<file path="config.mk">
export PLATFORM = asap7
export DESIGN_NAME = clk_div_counter
export DESIGN_NICKNAME = d
export VERILOG_FILES = /design/src/rtl/clk_div_pkg.sv /design/src/rtl/clk_div_counter.sv
export SDC_FILE = /design/constraint.sdc
export NUM_CORES = 1
export LEC_CHECK = 0
export ABC_AREA = 1
export BUFFER_PORTS_ARGS = -buffer_cell BUFx2_ASAP7_75t_R
export CORE_MARGIN = 0.5
export CORE_UTILIZATION = 50
export CORNER = BC
export CTS_CLUSTER_SIZE = 16
export DETAILED_ROUTE_END_ITERATION = 12
export PLACE_DENSITY = 0.72
export SLEW_MARGIN = 0
export SYNTH_ARGS = -nofsm -noshare
export SYNTH_HDL_FRONTEND = slang
export SYNTH_SLANG_ARGS = --single-unit
</file>
<file path="constraint.sdc">
# times in ps, capacitances in fF
create_clock -name CLK -period 310 [get_ports CLK]
set_clock_uncertainty 10 [all_clocks]
set_input_delay 77.5 -clock CLK [delete_from_list [all_inputs] [get_ports CLK]]
set_output_delay 77.5 -clock CLK [all_outputs]
set_load 0.5 [all_outputs]
</file>
<file path="src/rtl/clk_div_pkg.sv">
// Shared divisor types and the switch-to-divisor table used by CLK_DIV_SR
// and by the clock divider that consumes its VAL_OUT word.
package clk_div_pkg;

   localparam int unsigned DIV_W = 33;
   localparam int unsigned SW_W  = 4;

   typedef logic [DIV_W-1:0] div_t;
   typedef logic [SW_W-1:0]  sw_t;

   // Divisors for a 100 MHz system clock; entry 0 parks the divider idle.
   localparam div_t DIV_TABLE [16] = '{
      div_t'(0),
      div_t'(1),
      div_t'(2),
      div_t'(4),
      div_t'(10),
      div_t'(100),
      div_t'(1_000),
      div_t'(10_000),
      div_t'(100_000),
      div_t'(500_000),
      div_t'(1_000_000),
      div_t'(5_000_000),
      div_t'(10_000_000),
      div_t'(50_000_000),
      div_t'(100_000_000),
      div_t'(64'h1_FFFF_FFFF)
   };

   function automatic div_t sw_to_div(input sw_t sw);
      return DIV_TABLE[sw];
   endfunction

endpackage

</file>
<file path="src/rtl/clk_div_counter.sv">
// Programmable divider: one-cycle TICK_OUT every DIV_OUT enabled cycles and a
// toggled SCLK_OUT; new divisors are held pending until a period boundary.
module clk_div_counter
   import clk_div_pkg::*;
#(
   parameter int unsigned       WIDTH       = DIV_W,
   parameter logic [WIDTH-1:0]  DEFAULT_DIV = '0
) (
   input  logic             CLK,
   input  logic             RST_N,
   input  logic             EN,
   input  logic [WIDTH-1:0] VAL_IN,
   input  logic             VAL_LD,
   output logic             PEND_OUT,
   output logic [WIDTH-1:0] DIV_OUT,
   output logic             TICK_OUT,
   output logic             SCLK_OUT
);

   logic [WIDTH-1:0] cnt_q, cnt_d;
   logic [WIDTH-1:0] div_q, div_d;
   logic [WIDTH-1:0] pend_val_q, pend_val_d;
   logic             pend_q, pend_d;
   logic             tick_q, tick_d;
   logic             sclk_q, sclk_d;

   logic             idle;
   logic             terminal;
   logic             apply_ok;

   assign idle     = (div_q == '0);
   assign terminal = EN && !idle && (cnt_q == div_q - WIDTH'(1));
   // A load arriving on the same edge wins: the fresh value stays pending.
   assign apply_ok = pend_q && !VAL_LD;

   always_comb begin
      cnt_d      = cnt_q;
      div_d      = div_q;
      pend_val_d = pend_val_q;
      pend_d     = pend_q;
      tick_d     = 1'b0;
      sclk_d     = sclk_q;

      if (idle) begin
         cnt_d = '0;
         if (apply_ok) begin
            div_d  = pend_val_q;
            pend_d = 1'b0;
         end
      end else if (terminal) begin
         cnt_d  = '0;
         tick_d = 1'b1;
         sclk_d = ~sclk_q;
         if (apply_ok) begin
            div_d  = pend_val_q;
            pend_d = 1'b0;
         end
      end else if (EN) begin
         cnt_d = cnt_q + WIDTH'(1);
      end

      if (VAL_LD) begin
         pend_val_d = VAL_IN;
         pend_d     = 1'b1;
      end
   end

   always_ff @(posedge CLK or negedge RST_N) begin
      if (!RST_N) begin
         cnt_q      <= '0;
         div_q      <= DEFAULT_DIV;
         pend_val_q <= '0;
         pend_q     <= 1'b0;
         tick_q     <= 1'b0;
         sclk_q     <= 1'b0;
      end else begin
         cnt_q      <= cnt_d;
         div_q      <= div_d;
         pend_val_q <= pend_val_d;
         pend_q     <= pend_d;
         tick_q     <= tick_d;
         sclk_q     <= sclk_d;
      end
   end

   assign PEND_OUT = pend_q;
   assign DIV_OUT  = div_q;
   assign TICK_OUT = tick_q;
   assign SCLK_OUT = sclk_q;

endmodule

</file>
==> results_dict.tcl, run 1 <==
set metrics [dict create \
    end_kind "flip-flop" \
    ir_worst_vdd_mv 5.53 \
    netlist_instances 869 \
    cts_sinks 102 \
    fin_ws_ps -24.5 \
    syn-cell-area_um2 117 \
    grt_use_m3_pct 23.7 \
    final_cell_mix "BUFx3 (132), INVx1 (126), NOR2x1 (116), DFFASRHQNx1 (102), TIEHIx1 (102)" \
    required_ps 337 \
    crit_type "flip-flop to flip-flop" \
    hpwlAfterDp_um 1940 \
    clk_path_buf_depth 2 \
    synth.area.top_cells "DFFASRHQNx1 (33%), NOR2x1 (9.5%), NAND3x1 (7.9%)" \
    synth.distinct_cells 36 \
    fin_cells 1305 \
    grt_pass1_vias 7618 \
    tightestPinTransition_ps 164 \
    hold_buffers 0 \
    dr.pass1.iters 5 \
    synth_top_area_share_pct 33.0 \
    clk_pin_slew_ps 28 \
    ctsRootBufferMaster "BUFx4" \
    via_per_inst 6.33 \
    cts_made_buffers 9 \
    die_h_um 16.3 \
    ant_nets 0 \
    grt_max_degree 68 \
    place_ws_ps -17.3 \
    wl_per_cell_um 1.88 \
    numPortBuffers 72 \
    nNetsFinal 1225 \
    rsz0062_at_grt "true" \
    cp.arrival_ps 362 \
    grt_remaining_overflow 0 \
    fill_cells 1169 \
    status "finished with violations" \
    leakage_nw 92.7 \
    clk_latency_ps 53 \
    worstRegToRegCells 17 \
    m2_usage_pct 28.7 \
    ys_warn_count 1 \
    ys_seq_area_share_pct 33.0 \
    wl_um 2450 \
    die_x_um 16.3 \
    drt-initial-drc-count 150 \
    power_density_mw_per_mm2 14600 \
    cts_tree "done" \
    crit_end "DIV_OUT[30]$_DFFE_PN0P_" \
    cp-startpoint "DIV_OUT[2]$_DFFE_PN0P_" \
    grt_pass1_wl_um 3830 \
    finalCriticalPeriod_ps 334 \
    critPathLaunchType "flip-flop" \
    synth_largest_area_cell "DFFASRHQNx1" \
    initial_utilization_pct 50.9 \
    ioPinCount 73 \
    grt_usage_pct 11.4 \
    fin_crit_sh_pct 108 \
    violations "setup timing" \
    drc_errors 0 \
    num_rows 56 \
    syn_avg_cell_area_um2 0.135 \
    layout_commonest_cell "BUFx3" \
    syn_to_final_growth_pct 27.9 \
    drv_slew 0 \
    ys_ff_latch 102 \
    vias 8260 \
    setup_violations 66 \
    r2r-end "DIV_OUT[30]$_DFFE_PN0P_" \
    core-area_um2 230 \
    relSlewSlack_pct 48.8 \
    crit_fanout 5 \
    htree_levels 3 \
    fin_total_pwr_w 0.00218 \
    min_path_type "primary input to async pin" \
    m4_usage_pct 1.66 \
    drv_cap 0 \
    finalHoldViolCount 0 \
    place_congestion 0.568 \
    regArea_um2 38.7 \
    placedCellCount 1258 \
    diodes 0 \
    die_area_um2 266 \
    rrSetupSlack_ps -24 \
    drive_gt1_share_pct 36.6 \
    multi_input_area_um2 71.5 \
    utilization_pct 65.1 \
    reg2reg_from "DIV_OUT[2]$_DFFE_PN0P_" \
    fmax_ghz 2.99 \
    grt_busiest_layer "M2" \
]
## report_power, final
group / total (W) / internal [W] / leakage, nW / switching, W
combinational: 0.00140 / 0.000674 / 80.3 / 0.000724
clock: 0.000291 / 0.0000940 / 1.31 / 0.000197
sequential: 0.000494 / 0.000436 / 11.1 / 0.0000578
## layout make-up
cell class | count | share of cell area [%]
flip-flops and latches | 102 | 25.8
clock buffers | 10 | 0.662
well taps | 112 | 2.18
clock inverters | 6 | 0.720
inverters | 145 | 4.42
multi-input cells | 591 | 47.7
tie cells | 102 | 2.98
repair buffers | 237 | 15.5
## worst max-delay path, stage by stage (launching register included)
cell         delay, ps
DFFASRHQNx1         49
NAND2x1             18
NOR2x2              18
BUFx6f              19
BUFx6f              12
XOR2x2              22
XOR2x2              22
NAND3x1             14
INVx1                9
NAND2x1             10
NOR2x1               9
NAND2x1             10
NOR2x1              10
AOI21x1             16
BUFx6f              19
BUFx12f             17
OAI21x1             10
NAND2x2             13
## state kept, by name (all words and copies together) (netlist names)
register    flops
PEND_OUT        1
pend_val_q     33
SCLK_OUT        1
cnt_q          33
DIV_OUT        33
TICK_OUT        1
## worst min path at each step
stage,from,endpoint,slack [ps],depth (start not counted)
2_1_floorplan,cnt_q[5]$_DFFE_PN0P_,cnt_q[5]$_DFFE_PN0P_,38,1
3_3_place_gp,pend_val_q[29]$_DFFE_PN0P_,pend_val_q[29]$_DFFE_PN0P_,40,2
3_5_place_dp,pend_val_q[29]$_DFFE_PN0P_,pend_val_q[29]$_DFFE_PN0P_,41,2
4_1_cts,VAL_IN[2],pend_val_q[2]$_DFFE_PN0P_,23,2
5_1_grt,RST_N,pend_val_q[7]$_DFFE_PN0P_,19,1
6_report,RST_N,pend_val_q[7]$_DFFE_PN0P_,21,1
## layer usage
| layer | up-vias | part of all wire (%) | routed length (µm) |
|---|---|---|---|
| M3 | 434 | 51 | 1250 |
| M6 | 0 | 0 | 0 |
| M7 | - | 0 | 0 |
| M2 | 4544 | 39 | 945 |
| M1 | 3226 | - | - |
| M5 | 0 | 1.5 | 37 |
| M4 | 56 | 8.8 | 217 |
## timing repair
action,CTS,global route
endpoints found under the setup margin,66,68
cloned,8,1
gates resized for setup,57,16
pin swaps,34,16
setup buffers,13,9
## metrics by stage
stage | TNS [ps] | hold slack [ps] | instance area [µm²]
after floorplan | -1551 | 37.9 | 122
after global placement | -700 | 40.0 | 140
after detailed placement | -815 | 41.1 | 140
after CTS | -788 | 22.6 | 148
after global routing | -1727 | 18.6 | 150
final | -1159 | 21.3 | 150
## logic make-up after synthesis
logic type	share of synthesized area, %
AOI/OAI and AO/OA	11.4
xor gates and xnor gates	8.50
buffers and inverters	8.11
DFF	33.0
other	0.0373
and+or+nand+nor	38.9
## Yosys cell counts, drive strengths merged
| cell | n |
|---|---|
| NOR3 | 13 |
| OR5 | 1 |
| AOI221 | 1 |
| OA211 | 1 |
| AND3 | 38 |
| AOI22 | 1 |
| AO21 | 46 |
| XNOR2 | 20 |
| AND5 | 3 |
| OAI22 | 1 |
| AOI211 | 4 |
| OA21 | 1 |
| NOR2 | 133 |
| AND2 | 11 |
| OR3 | 2 |
| DFFASRHQN | 102 |
| XOR2 | 42 |
| AOI21 | 18 |
| BUF | 30 |
| NAND2 | 137 |
| NAND3 | 58 |
| TIEHI | 1 |
| OAI21 | 50 |
| AND4 | 3 |
| OR2 | 2 |
| INV | 145 |
| OR4 | 5 |
Note: power is estimated with default switching activity, not from simulation.
==> run 2, diff against run 1 <==
SETUP_SLACK_MARGIN = 5.0   (was unset)
SKIP_CTS_REPAIR_TIMING = 1   (was unset)
SLEW_MARGIN = 20   (was 0)
==> run 2 against run 1 <==
Compared with the run above:
- worst hold slack improved by 0.89 ps
- cell count shrank 1.4%
- core utilization shrank 1.5 points
- maximum frequency shrank 0.72%
- critical path type unchanged
- sequential share of layout area up 0.63 points
- first-iteration DRC count is 33% higher
- critical path depth stayed put
- clock power is essentially flat
- sequential cell count did not move
- combinational power down 4%
- count of clock-buffer cells in the layout did not move
- global-route usage down 0.59 points
- the flow still finishes with violations (setup timing)
==> results_dict.tcl, run 2 (synthesized netlist as in run 1, its figures left out) <==
set metrics [dict create \
    status "finished with violations" \
    violations "setup timing" \
    place_congestion 0.568 \
    crit_fanout 5 \
    fmax_ghz 2.97 \
    num_rows 56 \
    power_density_mw_per_mm2 14600 \
    whs_ps 22.2 \
    wl_m3_um 1220 \
    die_area_um2 266 \
    vias 8010 \
    finalCriticalPeriod_ps 337 \
    cts_sinks 102 \
    setup_violations 66 \
    fin_crit_sh_pct 109 \
    die_x_um 16.3 \
    clk_latency_ps 53 \
    hpwlAfterDp_um 1940 \
    ant_nets 0 \
    grt_remaining_overflow 0 \
    critPathLaunchType "flip-flop" \
    wl_m2_um 930 \
    ctsRootBufferMaster "BUFx4" \
    tightestPinTransition_ps 165 \
    layout_commonest_cell "INVx1" \
    numPortBuffers 72 \
    htree_levels 3 \
    min_path_type "primary input to flip-flop" \
    die_h_um 16.3 \
    wl_um 2380 \
    wl_m4_um 195 \
    syn_to_final_growth_pct 24.8 \
    dr.pass1.iters 4 \
    drv_slew 0 \
    relSlewSlack_pct 48.6 \
    via_per_inst 6.22 \
    grt_pass1_wl_um 3660 \
    drt-initial-drc-count 199 \
    ioPinCount 73 \
    nNetsFinal 1207 \
    clk_pin_slew_ps 29 \
    fin_total_pwr_w 0.00213 \
    drv_cap 0 \
    crit_type "flip-flop to flip-flop" \
    wl_per_cell_um 1.85 \
    core-area_um2 230 \
    required_ps 339 \
    final_cell_mix "INVx1 (128), BUFx3 (127), NOR2x1 (116), DFFASRHQNx1 (102), TIEHIx1 (102)" \
    cts_tree "done" \
    grt_max_degree 68 \
    clk_path_buf_depth 2 \
    leakage_nw 86.7 \
    fin_ws_ps -26.9 \
    place_ws_ps -17.3 \
    end_kind "flip-flop" \
    rsz0062_at_grt "true" \
    drive_gt1_share_pct 35.3 \
    initial_utilization_pct 50.9 \
    diodes 0 \
    grt_pass1_vias 7396 \
    grt_usage_pct 10.9 \
    finalHoldViolCount 0 \
    cp.arrival_ps 366 \
    cts_made_buffers 9 \
    drc_errors 0 \
    ir_worst_vdd_mv 4.99 \
]
run 2: final cells by class:
cell class / instances / area (µm²)
Clock buffer: 10 / 0.991
Clock inverter: 6 / 1.08
Fill cell: 1221 / 84.0
Inverter: 145 / 6.59
Multi-Input combinational cell: 591 / 71.4
Sequential cell: 102 / 38.7
Tap cell: 112 / 3.27
Tie cell: 102 / 4.46
Timing Repair Buffer: 219 / 19.8
run 2: where the power goes:
group | internal (W) | switching [W]
clock network | 0.0000940 | 0.000197
registers | 0.000436 | 0.0000574
logic | 0.000641 | 0.000702
run 2: layer usage:
layer / part of all wire, % / vias to the layer above / GRT usage [%]
M3: 51 / 372 / 22.2
M7: 0 / - / 0
M1: - / 3192 / -
M5: 1.5 / 2 / 1.77
M2: 39 / 4391 / 27.4
M4: 8.2 / 53 / 1.66
M6: 0.13 / 0 / 0
run 2: worst max-delay path: stages (launching register included):
cell	delay, ps
DFFASRHQNx1	50
NAND2x1	19
NOR2x2	18
NAND2x2	23
BUFx3	20
NOR2x1	8
XOR2x2	26
NOR2x1	12
NAND2x1	14
NOR2x1	9
NAND2x1	9
NOR2x1	10
NAND2x1	14
OAI21x1	13
BUFx6f	19
BUFx6f	16
BUFx3	18
NOR2x2	7
run 2: per-stage QoR:
| stage | cells | area (µm²) | TNS [ps] | util [%] |
|---|---|---|---|---|
| 3_5_place_dp | 1258 | 140 | -815 | 60.8 |
| 5_1_grt | 1287 | 146 | -1835 | 63.5 |
| 3_3_place_gp | 1258 | 140 | -700 | 60.8 |
| 4_1_cts | 1274 | 142 | -1175 | 61.7 |
| 2_1_floorplan | 970 | 122 | -1551 | - |
| 6_report | 1287 | 146 | -1214 | 63.5 |
run 2: final timing paths:
check / from / endpoint / slack (ps) / cells after the start
setup / recovery: DIV_OUT[3]$_DFFE_PN0P_ / cnt_q[23]$_DFFE_PN0P_ / -27 / 17
hold / removal: VAL_IN[21] / pend_val_q[21]$_DFFE_PN0P_ / 22 / 2
setup reg to reg: DIV_OUT[3]$_DFFE_PN0P_ / cnt_q[23]$_DFFE_PN0P_ / -27 / 17
hold reg to reg: pend_val_q[29]$_DFFE_PN0P_ / pend_val_q[29]$_DFFE_PN0P_ / 42 / 2
max in group asynchronous: RST_N / pend_val_q[25]$_DFFE_PN0P_ / 197 / 2
min in group asynchronous: RST_N / pend_val_q[7]$_DFFE_PN0P_ / 23 / 1
==> run 3, diff against run 2 <==
CORE_UTILIZATION = 25   (was 50)
PLACE_DENSITY = 0.42   (was 0.72)
==> run 3 against run 2 <==
Compared with the run above:
- the run still ends with setup timing unresolved
- die area grew 93%
- core utilization decreased by 31 points
- setup slack lost 2.5 ps
- worst hold slack gained 6.6 ps
- count of clock-buffer cells in the layout up 1
- register-to-register slack got worse by 2 ps
- combinational power hardly changed
- total power is 3.9% higher
- maximum frequency decreased by 0.73%
- critical endpoint is now DIV_OUT[31]$_DFFE_PN0P_
==> results_dict.tcl, run 3 (synthesized netlist as in run 1, its figures left out) <==
set metrics [dict create \
    leakage_nw 92.7 \
    fin_crit_sh_pct 109 \
    path_buf_inv 4 \
    crit_fanout 7 \
    crit_type "flip-flop to flip-flop" \
    via_per_inst 5.91 \
    grt_remaining_overflow 0 \
    num_rows 80 \
    grt_max_degree 68 \
    crit_family "simple AND/OR/NAND/NOR gates" \
    power.switching_w 0.000960 \
    clockPowerShare_pct 16.0 \
    die_h_um 22.6 \
    p_int_w 0.00125 \
    drv_cap 0 \
    place_congestion 0.557 \
    fmax_ghz 2.95 \
    required_ps 331 \
    critPathMostFrequentCell "NAND2x2" \
    wl_m2_um 1300 \
    fin_cells 1370 \
    grt_pass1_wl_um 4270 \
    ctsRootBufferMaster "BUFx8" \
    wl_m3_um 1400 \
    ant_nets 0 \
    vias 8103 \
    cts_sinks 102 \
    diodes 0 \
    critPathLaunchType "flip-flop" \
    place_ws_ps -26.6 \
    wl_per_cell_um 2.09 \
    cp.arrival_ps 360 \
    final_cell_mix "BUFx3 (148), INVx1 (128), NOR2x1 (118), DFFASRHQNx1 (102), TIEHIx1 (102)" \
    cts_made_buffers 9 \
    die_x_um 22.6 \
    nNetsFinal 1242 \
    cts_tree "done" \
    fill_cells 2301 \
    grt_usage_pct 6.87 \
    layout_commonest_cell "BUFx3" \
    utilization_pct 32.4 \
    finalCriticalPeriod_ps 339 \
    end_kind "flip-flop" \
    violations "setup timing" \
    place_area_um2 143 \
    numPortBuffers 72 \
    clk_path_buf_depth 2 \
    drt-initial-drc-count 123 \
    drc_errors 0 \
    finalHoldViolCount 0 \
    cp_cell_sequence "NAND2x2, NOR2x2, NAND2x2, BUFx3, INVx1, NAND3x1, XOR2x2, XOR2x2, NOR3x1, AOI21x1, BUFx6f, BUFx12f, OAI21x1, NAND2x2" \
    syn_to_final_growth_pct 28.9 \
    clk_latency_ps 49 \
    seq_power_share_pct 22.4 \
    min_path_type "primary input to flip-flop" \
    relSlewSlack_pct 58.4 \
    hpwlAfterDp_um 2340 \
    htree_levels 3 \
    core-area_um2 467 \
    ioPinCount 73 \
    wl_m4_um 113 \
    critical-path-slowest-cell "DFFASRHQNx1" \
    power_density_mw_per_mm2 14600 \
    combPwrFrac_pct 61.6 \
    fin_ws_ps -29.4 \
    initial_utilization_pct 25.1 \
    crit_path_max_incr_delay_ps 49 \
    status "finished with violations" \
    clk_pin_slew_ps 18 \
    grt_pass1_vias 7409 \
    die_area_um2 513 \
    drive_gt1_share_pct 36.4 \
    switching_share_pct 43.4 \
    placedCellCount 1320 \
    tightestPinTransition_ps 133 \
    wl_um 2860 \
    rsz0062_at_grt "true" \
    fin_area_um2 151 \
    dr.pass1.iters 3 \
    ir_worst_vdd_mv 4.09 \
    setup_violations 68 \
    drv_slew 0 \
]
-- run 3: cell types whose count changed in the layout (fill, tap and decap cells not counted), moves of 2 or more --
cell	previous run	this run
NOR2x2	17	15
INVx4	0	3
INVx5	4	1
BUFx6f	14	27
NAND3x2	13	6
NAND3x1	45	52
NOR2x1	116	118
BUFx8	0	10
BUFx4	9	0
BUFx3	127	148
-- run 3: final timing paths --
path | startpoint | end | slack (ps) | cells after the start
hold reg to reg | pend_val_q[29]$_DFFE_PN0P_ | pend_val_q[29]$_DFFE_PN0P_ | 40 | 2
setup / recovery | DIV_OUT[0]$_DFFE_PN0P_ | DIV_OUT[31]$_DFFE_PN0P_ | -29 | 14
max in group asynchronous | RST_N | DIV_OUT[1]$_DFFE_PN0P_ | 177 | 2
hold / removal | VAL_IN[11] | pend_val_q[11]$_DFFE_PN0P_ | 29 | 2
min in group asynchronous | RST_N | cnt_q[30]$_DFFE_PN0P_ | 35 | 1
setup reg to reg | DIV_OUT[0]$_DFFE_PN0P_ | DIV_OUT[31]$_DFFE_PN0P_ | -29 | 14
-- run 3: area by class of cell --
cell class | count | area (µm²) | share of cell area (%)
Tap cell | 160 | 4.67 | 3.09
Sequential cell | 102 | 38.7 | 25.6
Clock buffer | 11 | 1.82 | 1.21
Tie cell | 102 | 4.46 | 2.95
Multi-Input combinational cell | 591 | 70.4 | 46.6
Clock inverter | 5 | 0.714 | 0.473
Timing Repair Buffer | 254 | 23.8 | 15.7
Inverter | 145 | 6.59 | 4.36
-- run 3: layer usage --
metal	part of all wire (%)	GRT usage, %	vias up
M7	0	0	-
M6	0	0	0
M5	1.6	1.43	0
M4	4.0	1.25	42
M3	49	13.5	248
M2	46	17.4	4546
M1	-	-	3267
-- run 3: power by group through the flow --
stage	combinational, W	sequential, W	clock, W
after floorplan	0.000938	0.000517	0
after global placement	0.00134	0.000505	0
after detailed placement	0.00134	0.000505	0
after CTS	0.00134	0.000496	0.000367
after global routing	0.00143	0.000499	0.000381
final	0.00136	0.000495	0.000355
-- run 3: stage by stage --
step | total power [W] | hold slack (ps) | TNS [ps]
final | 0.00221 | 28.8 | -1417
after global routing | 0.00231 | 25.7 | -2375
after detailed placement | 0.00185 | 40.1 | -1261
after floorplan | 0.00146 | 37.9 | -1551
after CTS | 0.00221 | 26.8 | -1650
after global placement | 0.00185 | 39.7 | -1328
